`src/rtl/wb_io_pkg.sv`:
```
// Shared register map and bit positions for the Wishbone I/O FIFO slave.
package wb_io_pkg;

   typedef enum logic [1:0] {
      ADR_DATA   = 2'd0,
      ADR_STATUS = 2'd1,
      ADR_CTRL   = 2'd2,
      ADR_COUNT  = 2'd3
   } wb_adr_e;

   localparam int ST_TX_FULL      = 0;
   localparam int ST_TX_EMPTY     = 1;
   localparam int ST_RX_FULL      = 2;
   localparam int ST_RX_EMPTY     = 3;
   localparam int ST_RX_UNDERFLOW = 4;

   localparam int CT_RX_IE = 0;
   localparam int CT_TX_IE = 1;

endpackage

```
`src/rtl/sync_fifo.sv`:
```
// Single-clock FIFO with extra-MSB pointers; head is a combinational read at rd_ptr.
module sync_fifo #(
   parameter  int DW    = 16,
   parameter  int DEPTH = 8,
   localparam int CW    = $clog2(DEPTH) + 1
) (
   input  logic          clk,
   input  logic          rst_n,
   input  logic          push,
   input  logic [DW-1:0] push_data,
   input  logic          pop,
   output logic [DW-1:0] head,
   output logic          full,
   output logic          empty,
   output logic [CW-1:0] count
);

   localparam int AW = CW - 1;

   logic [DW-1:0] mem [DEPTH];
   logic [CW-1:0] wr_ptr;
   logic [CW-1:0] rd_ptr;
   logic          do_push;
   logic          do_pop;

   // Pointers run modulo 2*DEPTH so the MSB tells full apart from empty.
   assign full    = (wr_ptr[CW-1] != rd_ptr[CW-1]) && (wr_ptr[AW-1:0] == rd_ptr[AW-1:0]);
   assign empty   = (wr_ptr == rd_ptr);
   assign count   = wr_ptr - rd_ptr;
   assign head    = mem[rd_ptr[AW-1:0]];
   assign do_push = push & ~full;
   assign do_pop  = pop & ~empty;

   always_ff @(posedge clk or negedge rst_n) begin
      if (!rst_n) begin
         wr_ptr <= '0;
         rd_ptr <= '0;
      end else begin
         if (do_push) wr_ptr <= wr_ptr + CW'(1);
         if (do_pop)  rd_ptr <= rd_ptr + CW'(1);
      end
   end

   always_ff @(posedge clk) begin
      if (do_push) mem[wr_ptr[AW-1:0]] <= push_data;
   end

endmodule

```
`src/rtl/wb_io_fifo.sv`:
```
// Wishbone pipelined I/O slave: CPU writes feed a TX stream, device data lands in an RX FIFO.
module wb_io_fifo
   import wb_io_pkg::*;
#(
   parameter  int DW    = 16,
   parameter  int DEPTH = 8,
   localparam int CW    = $clog2(DEPTH) + 1
) (
   input  logic          clk,
   input  logic          rst_n,
   input  logic          wb_cyc_i,
   input  logic          wb_stb_i,
   input  logic          wb_we_i,
   input  logic [1:0]    wb_adr_i,
   input  logic [DW-1:0] wb_dat_i,
   output logic [DW-1:0] wb_dat_o,
   output logic          wb_ack_o,
   output logic          wb_stall_o,
   output logic [DW-1:0] tx_data_o,
   output logic          tx_valid_o,
   input  logic          tx_ready_i,
   input  logic [DW-1:0] rx_data_i,
   input  logic          rx_valid_i,
   output logic          rx_ready_o,
   output logic          irq_o
);

   wb_adr_e       adr;
   logic          req, acc, rd_acc;
   logic          tx_full, tx_empty, rx_full, rx_empty;
   logic [CW-1:0] tx_count, rx_count;
   logic [DW-1:0] rx_head;
   logic          tx_push, tx_pop, rx_push, rx_pop;
   logic          uf_set, uf_clr, ctrl_wr;
   logic          rx_underflow;
   logic [1:0]    ctrl;
   logic [DW-1:0] rd_data;

   assign adr        = wb_adr_e'(wb_adr_i);
   assign req        = wb_cyc_i & wb_stb_i;
   assign wb_stall_o = req & wb_we_i & (adr == ADR_DATA) & tx_full;
   assign acc        = req & ~wb_stall_o;
   assign rd_acc     = acc & ~wb_we_i;

   // Both streams transfer on a cycle where valid and ready are high together;
   // valid never waits on ready, and ready reflects registered FIFO state only.
   assign tx_valid_o = ~tx_empty;
   assign rx_ready_o = ~rx_full;
   assign tx_push    = acc & wb_we_i & (adr == ADR_DATA);
   assign tx_pop     = tx_valid_o & tx_ready_i;
   assign rx_push    = rx_valid_i & rx_ready_o;
   assign rx_pop     = rd_acc & (adr == ADR_DATA) & ~rx_empty;
   assign uf_set     = rd_acc & (adr == ADR_DATA) & rx_empty;
   assign uf_clr     = acc & wb_we_i & (adr == ADR_STATUS) & wb_dat_i[ST_RX_UNDERFLOW];
   assign ctrl_wr    = acc & wb_we_i & (adr == ADR_CTRL);

   sync_fifo #(.DW(DW), .DEPTH(DEPTH)) u_tx_fifo (
      .clk       (clk),
      .rst_n     (rst_n),
      .push      (tx_push),
      .push_data (wb_dat_i),
      .pop       (tx_pop),
      .head      (tx_data_o),
      .full      (tx_full),
      .empty     (tx_empty),
      .count     (tx_count)
   );

   sync_fifo #(.DW(DW), .DEPTH(DEPTH)) u_rx_fifo (
      .clk       (clk),
      .rst_n     (rst_n),
      .push      (rx_push),
      .push_data (rx_data_i),
      .pop       (rx_pop),
      .head      (rx_head),
      .full      (rx_full),
      .empty     (rx_empty),
      .count     (rx_count)
   );

   always_comb begin
      rd_data = '0;
      case (adr)
         ADR_DATA:   rd_data = rx_empty ? '0 : rx_head;
         ADR_STATUS: begin
            rd_data[ST_TX_FULL]      = tx_full;
            rd_data[ST_TX_EMPTY]     = tx_empty;
            rd_data[ST_RX_FULL]      = rx_full;
            rd_data[ST_RX_EMPTY]     = rx_empty;
            rd_data[ST_RX_UNDERFLOW] = rx_underflow;
         end
         ADR_CTRL:   rd_data[1:0] = ctrl;
         ADR_COUNT:  begin
            rd_data[DW/2 +: CW] = tx_count;
            rd_data[0 +: CW]    = rx_count;
         end
         default:    rd_data = '0;
      endcase
   end

   always_ff @(posedge clk or negedge rst_n) begin
      if (!rst_n) begin
         wb_ack_o     <= 1'b0;
         wb_dat_o     <= '0;
         irq_o        <= 1'b0;
         rx_underflow <= 1'b0;
         ctrl         <= '0;
      end else begin
         wb_ack_o <= acc;
         if (rd_acc) wb_dat_o <= rd_data;
         irq_o <= (ctrl[CT_RX_IE] & ~rx_empty) | (ctrl[CT_TX_IE] & tx_empty);
         // A same-cycle set beats the software clear so no underflow is lost.
         if (uf_set)      rx_underflow <= 1'b1;
         else if (uf_clr) rx_underflow <= 1'b0;
         if (ctrl_wr) ctrl <= wb_dat_i[1:0];
      end
   end

endmodule

```
`config.mk`:
```
export PLATFORM = asap7
export DESIGN_NAME = wb_io_fifo
export DESIGN_NICKNAME = d
export VERILOG_FILES = /design/src/rtl/wb_io_pkg.sv /design/src/rtl/sync_fifo.sv /design/src/rtl/wb_io_fifo.sv
export SDC_FILE = /design/constraint.sdc
export NUM_CORES = 1
export LEC_CHECK = 0
export ABC_AREA = 1
export BUFFER_PORTS_ARGS = -buffer_cell BUFx2_ASAP7_75t_R
export CAP_MARGIN = 20
export CORE_ASPECT_RATIO = 0.5
export CORE_MARGIN = 1
export CORE_UTILIZATION = 25
export CORNER = TC
export DETAILED_ROUTE_END_ITERATION = 12
export GPL_TIMING_DRIVEN = 0
export MAX_ROUTING_LAYER = M5
export PLACE_DENSITY = 0.46
export SYNTH_ARGS = -nofsm -noshare
export SYNTH_HDL_FRONTEND = slang
export SYNTH_HIERARCHICAL = 1
export SYNTH_MINIMUM_KEEP_SIZE = 0
export SYNTH_SLANG_ARGS = --single-unit
```
`constraint.sdc`:
```
# times in ps, capacitances in fF
create_clock -name clk -period 520 [get_ports clk]
set_input_delay 78 -clock clk [delete_from_list [all_inputs] [get_ports clk]]
set_output_delay 78 -clock clk [all_outputs]
set_load 1 [all_outputs]
```
==> results.md, run 1 <==
- Non-filler cells in the finished layout: 2,335
- Clock-pin slew on the worst setup and hold paths: 18 ps
- Clk Tree Root Cell: BUFx16f_ASAP7_75t_R
- Detailed router's first-iteration violation count: 212
- Instance count after placement with tap cells included: 2,306
- Min-Delay Endpoint: ctrl[0]$_DFFE_PN0P_
- Crit path max fanout: 10
- Deepest level of the CTS H-tree: 1
- Cts bufs inserted: 17
- HPWL after detailed placement: 5460 um
- Worst hold path stage count: 3
- Number of endpoints with negative hold slack in the final report: 0
- Row Count: 85
- Transition time at the pin with the least slew margin: 181 ps
- Status: complete, no violations
- GR Layer Usage M4: 1.10%
- Maximum number of pins on one net before global-route repair: 38
- Total wire length after detailed routing: 7270 um
- Total global routing track utilization: 9.10%
- Area growth from synthesis to final layout: 7.40%
- Cells resized by post-CTS repair: 0
- Die Area: 1220 um2
- Die X: 48.5 um
- First-pass GRT wire length: 10,400 um
- Min-delay worst type: in -> reg
- Clk Latency, worst-skew pair: 78 ps
- Number of synthesized register bits: 293
- Maximum capacitance violations: 0
- Die boundary height: 25.2 um
- Synth cell count leaders: 322 x INVx1_ASAP7_75t_R, 299 x NAND2x1_ASAP7_75t_R, 270 x OAI21x1_ASAP7_75t_R, 256 x DFFHQNx1_ASAP7_75t_R, 247 x NAND3x1_ASAP7_75t_R
- Library cell appearing most often on the critical path: BUFx2_ASAP7_75t_R
- GR Util M3: 14.5%
- Hold buffers post-CTS: 0
- Global route overflow: 0
- Number of distinct standard cells referenced by the synthesized netlist: 40
- Unrepaired setup endpoints after global routing: false
- Initial DRT Pass Iterations: 4
- Type of destination of the critical path: primary output
- Post-Syn Area per Cell: 0.134 um2
- Internal reg-to-reg setup slack: 49 ps
- Cell accounting for the most synthesized area: DFFHQNx1_ASAP7_75t_R
- Number of design rule violations left after detail routing: 0
- Total negative slack for setup checks: 0 ps
- Final min period: 494 ps
- Worst vdd rail ir drop: 0.00434 V
- Largest cells by area after synthesis: DFFHQNx1_ASAP7_75t_R 28%, NAND3x1_ASAP7_75t_R 15%, OAI21x1_ASAP7_75t_R 12%
- Cell leakage power: 0.230 uW
- Synthesized instance count: 2,011
- Worst slew margin: 43.5%
- GR M2 Demand/Resource: 17.3%
- Vias in the first global route: 15,628
- Final count of negative-setup-slack endpoints: 0
- Floorplan core area: 1060 um2
- Post-route antenna net violation count: 0
- Endpoint of the most critical register-to-register path: u_tx_fifo/mem[4][14]$_DFFE_PP_
- Fillers: 4,816
- Clock tree from TritonCTS: built
- Buffer depth of the longest clock path: 3
- Post-synth top area share: 27.7%
- Most frequent cell after synthesis: INVx1_ASAP7_75t_R
- Routed len/inst: 3.11 um
- Pwr per Cell Area: 13,100 nW/um2
- Total inserted antenna cells: 0
- Yosys synthesis warning count: 34
- Number of nets at the end of the flow: 2,155
- Count of buffers from port buffering: 48
- Maximum clock frequency: 2.02 GHz
- Boundary Pins: 78
- Required arrival time at the worst endpoint: 442 ps
- Min setup slack post-route: 25.9 ps
- Post-place setup slack: 44.7 ps
- Via-per-instance ratio: 7.47
- Clk sinks: 293
- Final Wtd Congestion: 0.626
- Clock tree skew after final layout: 6.58 ps
- Initial Util: 25.3%
- Number of pins exceeding their max-slew limit in the final report: 0
- Most congested layer reported by global routing: M2
- Library cell contributing the largest single delay on the critical path: DFFASRHQNx1_ASAP7_75t_R
- Post-synthesis sequential area ratio: 32.9%
- Final worst-path cycle share: 95.0%
- Post-CTS repair timing setup buffer count: 0
- Worst Reg2Reg Path Length in Cells: 16
- Total vias in the final route: 17,449
- Critical Path AT: 416 ps
- Async set or reset register ratio after synthesis: 12.6%
- Finished Core Util: 27.2%
- Path type of the worst setup path: reg -> out
- Cell area after synthesis: 270 um2
- Startpoint of the lowest-slack register-to-register path: u_tx_fifo/rd_ptr[1]$_DFFE_PN0P_
- Fraction of layout instances using a drive strength above 1: 19.3%
- Crit path launch type: flop
- Leading register cell type out of synthesis: DFFHQNx1_ASAP7_75t_R
- Delay contributed by the slowest stage of the critical path: 55 ps
- List of cells traversed by the critical path: BUFx3 -> INVx1 -> NOR2x1 -> BUFx2 -> BUFx2 -> AOI221x1 -> AOI22x1 -> BUFx2
- Hold path start: wb_dat_i[0]
-- routing by layer --
| metal | routed length, um | part of all wire (%) |
|---|---|---|
| M2 | 3280 | 45 |
| M3 | 3580 | 49 |
| M4 | 272 | 3.7 |
| M5 | 133 | 1.8 |
| M6 | 0 | 0 |
| M7 | 0 | 0 |
-- worst max path at each step --
stage / slack (ps) / start / end
after floorplan: 106 / u_tx_fifo/rd_ptr[1]$_DFFE_PN0P_ / u_tx_fifo/wr_ptr[3]$_DFFE_PN0P_
after global placement: 43 / u_tx_fifo/rd_ptr[1]$_DFFE_PN0P_ / u_tx_fifo/mem[7][14]$_DFFE_PP_
after detailed placement: 45 / u_tx_fifo/rd_ptr[1]$_DFFE_PN0P_ / u_tx_fifo/mem[7][8]$_DFFE_PP_
after CTS: 21 / u_tx_fifo/rd_ptr[1]$_DFFE_PN0P_ / tx_data_o[1]
after global routing: 7 / u_tx_fifo/rd_ptr[0]$_DFFE_PN0P_ / tx_data_o[3]
final: 26 / u_tx_fifo/rd_ptr[0]$_DFFE_PN0P_ / tx_data_o[11]
-- critical path, delay by kind of cell (launching register included) --
family,cells,cell delay (ps)
flip-flops,1,55
buffers and inverters,5,183
AND/OR/NAND/NOR,1,35
AO/OA/AOI/OAI,2,55
-- sequential cells by signal, indices dropped and copies added (netlist names) --
register          count
u_rx_fifo/wr_ptr      4
ctrl                  2
rx_underflow          1
irq_o                 1
u_rx_fifo/mem       128
u_tx_fifo/wr_ptr      4
wb_ack_o              1
u_tx_fifo/rd_ptr      4
u_rx_fifo/rd_ptr      4
u_tx_fifo/mem       128
wb_dat_o             16
-- report_power, final --
group | internal [uW] | switching (uW)
combinational | 768 | 1260
sequential | 1060 | 89.3
clock | 361 | 261
total | 2190 | 1610
-- cells in the final DEF (no fill, tap or decap), types with 3 or more instances in the layout --
| cell type | instances |
|---|---|
| OR3x1_ASAP7_75t_R | 3 |
| INVx2_ASAP7_75t_R | 4 |
| DFFASRHQNx1_ASAP7_75t_R | 37 |
| BUFx4f_ASAP7_75t_R | 6 |
| AOI22x1_ASAP7_75t_R | 18 |
| NOR2x2_ASAP7_75t_R | 4 |
| BUFx2_ASAP7_75t_R | 151 |
| AND3x1_ASAP7_75t_R | 28 |
| NOR2x1_ASAP7_75t_R | 13 |
| AND2x2_ASAP7_75t_R | 10 |
| NAND2x1_ASAP7_75t_R | 299 |
| AO21x1_ASAP7_75t_R | 91 |
| BUFx3_ASAP7_75t_R | 37 |
| OA21x2_ASAP7_75t_R | 61 |
| OAI21x1_ASAP7_75t_R | 270 |
| INVx3_ASAP7_75t_R | 4 |
| DFFHQNx1_ASAP7_75t_R | 256 |
| AOI221x1_ASAP7_75t_R | 44 |
| NAND3x2_ASAP7_75t_R | 10 |
| BUFx16f_ASAP7_75t_R | 3 |
| BUFx24_ASAP7_75t_R | 15 |
| BUFx12f_ASAP7_75t_R | 27 |
| AO221x1_ASAP7_75t_R | 8 |
| NOR3x1_ASAP7_75t_R | 7 |
| TIEHIx1_ASAP7_75t_R | 37 |
| INVx1_ASAP7_75t_R | 322 |
| AO22x2_ASAP7_75t_R | 7 |
| NAND2x2_ASAP7_75t_R | 15 |
| BUFx6f_ASAP7_75t_R | 15 |
| NAND3x1_ASAP7_75t_R | 247 |
| OR2x2_ASAP7_75t_R | 6 |
| AO22x1_ASAP7_75t_R | 15 |
| AOI21x1_ASAP7_75t_R | 13 |
| XOR2x2_ASAP7_75t_R | 23 |
-- kinds of logic (layout without fill, tap and decap cells) --
kind of cell	count (synthesis)	after routing	share of synthesized area, %
other	3	37	0.0486
AND/OR/NAND/NOR	645	645	29.0
AO/OA/AOI/OAI	529	529	23.4
XOR/XNOR	25	25	1.49
flip-flops	293	293	32.9
adder cells (fa/ha/maj)	2	2	0.151
buffers and inverters	514	591	13.0
-- through the flow --
step           total power, uW  instance area [um2]  hold WS [ps]
6_report                  3800                  290          21.3
2_1_floorplan             2850                  271          54.4
3_5_place_dp              3220                  281          57.1
5_1_grt                   3940                  290          16.1
4_1_cts                   3830                  290          14.5
3_3_place_gp              3220                  281          57.8
-- cell type report --
cell class                      count  area [um2]  share of cell area [%]
Multi-Input combinational cell   1201         146                    50.4
Sequential cell                   293        88.7                    30.6
Buffer                            185        20.4                    7.06
Inverter                          329        14.6                    5.04
Clock buffer                       24        8.31                    2.87
Tap cell                          213        6.21                    2.14
Timing Repair Buffer               48        3.50                    1.21
Tie cell                           37        1.62                   0.559
Clock inverter                      5       0.467                   0.161
Note: power is estimated with default switching activity, not from simulation.
==> run 2, diff against run 1 <==
--- a/config.mk
+++ b/config.mk
@@ -15,7 +15,8 @@
 export DETAILED_ROUTE_END_ITERATION = 12
 export GPL_TIMING_DRIVEN = 0
 export MAX_ROUTING_LAYER = M5
-export PLACE_DENSITY = 0.46
+export PLACE_DENSITY = 0.48
+export RECOVER_POWER = 50
 export SYNTH_ARGS = -nofsm -noshare
 export SYNTH_HDL_FRONTEND = slang
 export SYNTH_HIERARCHICAL = 1
==> constraint.sdc (replaced) <==
# times in ps, capacitances in fF
create_clock -name clk -period 440 [get_ports clk]
set_input_delay 66 -clock clk [delete_from_list [all_inputs] [get_ports clk]]
set_output_delay 66 -clock clk [all_outputs]
set_load 1 [all_outputs]
==> run 2 against run 1 <==
  * Utilization increased by 0.21 points
  * Global-route usage is 0.17 points lower
  * Sequential share of layout area is 0.24 points lower
  * Non-clock buffer count grew 6
  * Clock power up 19%
  * Largest power group unchanged
==> results.md, run 2 (same netlist as run 1, synthesis figures left out) <==
- Status: complete, no violations
- Die boundary height: 25.2 um (unchanged)
- Maximum clock frequency: 2.31 GHz
- Clock-pin slew on the worst setup and hold paths: 22 ps (+4 ps)
- Number of nets at the end of the flow: 2,161 (+0.28%)
- Clk sinks: 293 (unchanged)
- Fillers: 4,753 (-1.3%)
- Cell internal pwr: 2620 uW (+20%)
- Area growth from synthesis to final layout: 8.24%
- Count of buffers from port buffering: 48 (unchanged)
- Required arrival time at the worst endpoint: 374 ps (-68 ps)
- Global route overflow: 0 (unchanged)
- Fraction of layout instances using a drive strength above 1: 19.7% (+0.42 points)
- Clk Tree Root Cell: BUFx16f_ASAP7_75t_R
- Maximum number of pins on one net before global-route repair: 38 (unchanged)
- Row Count: 85 (unchanged)
- Deepest level of the CTS H-tree: 1 (unchanged)
- Proportion of power drawn by the clock network: 16.4% (about the same)
- HPWL after detailed placement: 5370 um (-1.6%)
- Clk Latency, worst-skew pair: 77 ps (about the same)
- Hold slack: 9.05 ps (-12.2 ps)
- Min-delay worst type: in -> reg
- Initial DRT Pass Iterations: 4 (unchanged)
- Wire length on M4: 286 um (+5.1%)
- Crit path max fanout: 10 (unchanged)
- Buffer depth of the longest clock path: 3 (unchanged)
- Path type of the worst setup path: reg -> out
- Most frequent cells in the layout: 321 x INVx1_ASAP7_75t_R, 299 x NAND2x1_ASAP7_75t_R, 270 x OAI21x1_ASAP7_75t_R
- Clock tree skew after final layout: 7.47 ps (+0.895 ps)
- Library cell contributing the largest single delay on the critical path: DFFASRHQNx1_ASAP7_75t_R
- Type of destination of the critical path: primary output
- Cts bufs inserted: 17 (unchanged)
- Worst vdd rail ir drop: 0.00412 V (-5.0%)
- Cell leakage power: 0.235 uW (+2.3%)
- Post-route antenna net violation count: 0 (unchanged)
- Initial Util: 25.3% (unchanged)
- Pwr per Cell Area: 15,500 nW/um2 (+18%)
- Final worst-path cycle share: 98.2%
- Total inserted antenna cells: 0 (unchanged)
- Crit path launch type: flop
- Die Area: 1220 um2 (unchanged)
- Delay contributed by the slowest stage of the critical path: 59 ps (+4 ps)
- Routed len/inst: 3.06 um (-1.9%)
- Sequential Power Share: 30.1% (-0.2 points)
- Final Wtd Congestion: 0.617 (-1.5%)
- Switching share of total power: 42.1% (-0.29 points)
- Vias in the first global route: 15,622 (-0.038%)
- Total vias in the final route: 17,407 (-0.24%)
- Hold buffers post-CTS: 0 (unchanged)
- Library cell appearing most often on the critical path: BUFx2_ASAP7_75t_R
- Final min period: 432 ps
- Floorplan core area: 1060 um2 (unchanged)
- Via-per-instance ratio: 7.44 (-0.50%)
- Die X: 48.5 um (unchanged)
- Final count of negative-setup-slack endpoints: 0 (unchanged)
- Total wire length after detailed routing: 7150 um (-1.6%)
- Number of pins exceeding their max-slew limit in the final report: 0 (unchanged)
- Detailed router's first-iteration violation count: 229 (+8.0%)
- Boundary Pins: 78 (unchanged)
- Number of design rule violations left after detail routing: 0 (unchanged)
- Clock tree from TritonCTS: built
- Sum of M3 wire segment lengths after detailed routing: 3520 um (-1.8%)
- Total global routing track utilization: 8.93% (-0.17 points)
- List of cells traversed by the critical path: BUFx4f -> INVx2 -> NOR2x2 -> BUFx2 -> AOI221x1 -> NAND2x1 -> OA21x2 -> BUFx2
- Combinational Power Share: 53.6% (+0.2 points)
- First-pass GRT wire length: 10,200 um (-1.7%)
- Finished Core Util: 27.4% (+0.21 points)
- Leading cell type in the layout, fill and taps excluded: INVx1_ASAP7_75t_R
- Reported net switching power: 1910 uW (+18%)
- Worst slew margin: 42.7% (-0.76 points)
- Transition time at the pin with the least slew margin: 183 ps (+2.45 ps)
- Critical Path AT: 366 ps (-50 ps)
- DRT M2 WL: 3210 um (-2.2%)
- Maximum capacitance violations: 0 (unchanged)
- Number of endpoints with negative hold slack in the final report: 0 (unchanged)
## run 2: layout make-up
class,instances,area (um2),area share [%]
flip-flops and latches,293,88.7,30.4
well taps,213,6.21,2.13
tie cells,37,1.62,0.554
plain buffers,185,21.8,7.46
inverters,329,14.6,5.01
clock buffers,26,8.66,2.97
repair buffers,54,4.08,1.40
clock inverters,3,0.292,0.0999
multi-input cells,1201,146,50.0
## run 2: path summary, 6_finish.rpt
check / start / end / slack, ps / cells after the start
max reg2reg: u_tx_fifo/rd_ptr[0]$_DFFE_PN0P_ / u_tx_fifo/mem[1][10]$_DFFE_PP_ / 17 / 15
min in group asynchronous: rst_n / rx_underflow$_DFFE_PN0P_ / 19 / 1
max: u_tx_fifo/rd_ptr[0]$_DFFE_PN0P_ / tx_data_o[6] / 8 / 8
max in group asynchronous: rst_n / u_tx_fifo/rd_ptr[1]$_DFFE_PN0P_ / 378 / 1
min reg2reg: rx_underflow$_DFFE_PN0P_ / rx_underflow$_DFFE_PN0P_ / 57 / 1
min: wb_dat_i[0] / ctrl[0]$_DFFE_PN0P_ / 9 / 3
## run 2: critical path: cells and delay by family (launching register included)
family	cells	cell delay, ps
buffers and inverters	4	119
and+or+nand+nor	2	41
DFF	1	59
AOI/OAI and AO/OA	2	58
## run 2: per-stage QoR
| stage | setup slack [ps] | TNS, ps | std cells | total power, uW | cell area, um2 |
|---|---|---|---|---|---|
| 3_3_place_gp | -26.4 | -2664 | 2306 | 3790 | 281 |
| 6_report | 7.88 | 0 | 2341 | 4530 | 292 |
| 3_5_place_dp | -26.2 | -2645 | 2306 | 3800 | 281 |
| 4_1_cts | 2.18 | 0 | 2336 | 4540 | 291 |
| 2_1_floorplan | 26.0 | 0 | 2045 | 3370 | 271 |
| 5_1_grt | -0.0143 | -0.0143 | 2341 | 4690 | 292 |
## run 2: what timing repair did
action	4_1_cts	5_1_grt
endpoints found under the setup margin	145	138
setup buffers	1	5
gates resized for setup	25	10
pin swaps	0	4
## run 2: layer usage
metal  vias to the layer above  part of all wire (%)  track usage (%)
M5                           0                   1.9            0.914
M1                        6661                     -                -
M4                         106                   4.0             1.05
M3                         548                    49             14.3
M6                           0                     0                -
M2                       10092                    45             16.9
M7                           -                     0                -
## run 2: power by group through the flow
| stage | combinational (uW) | clock, uW | sequential, uW |
|---|---|---|---|
| 2_1_floorplan | 2000 | 0 | 1380 |
| 3_3_place_gp | 2400 | 0 | 1390 |
| 3_5_place_dp | 2400 | 0 | 1390 |
| 4_1_cts | 2420 | 752 | 1360 |
| 5_1_grt | 2540 | 775 | 1370 |
| 6_report | 2420 | 741 | 1360 |
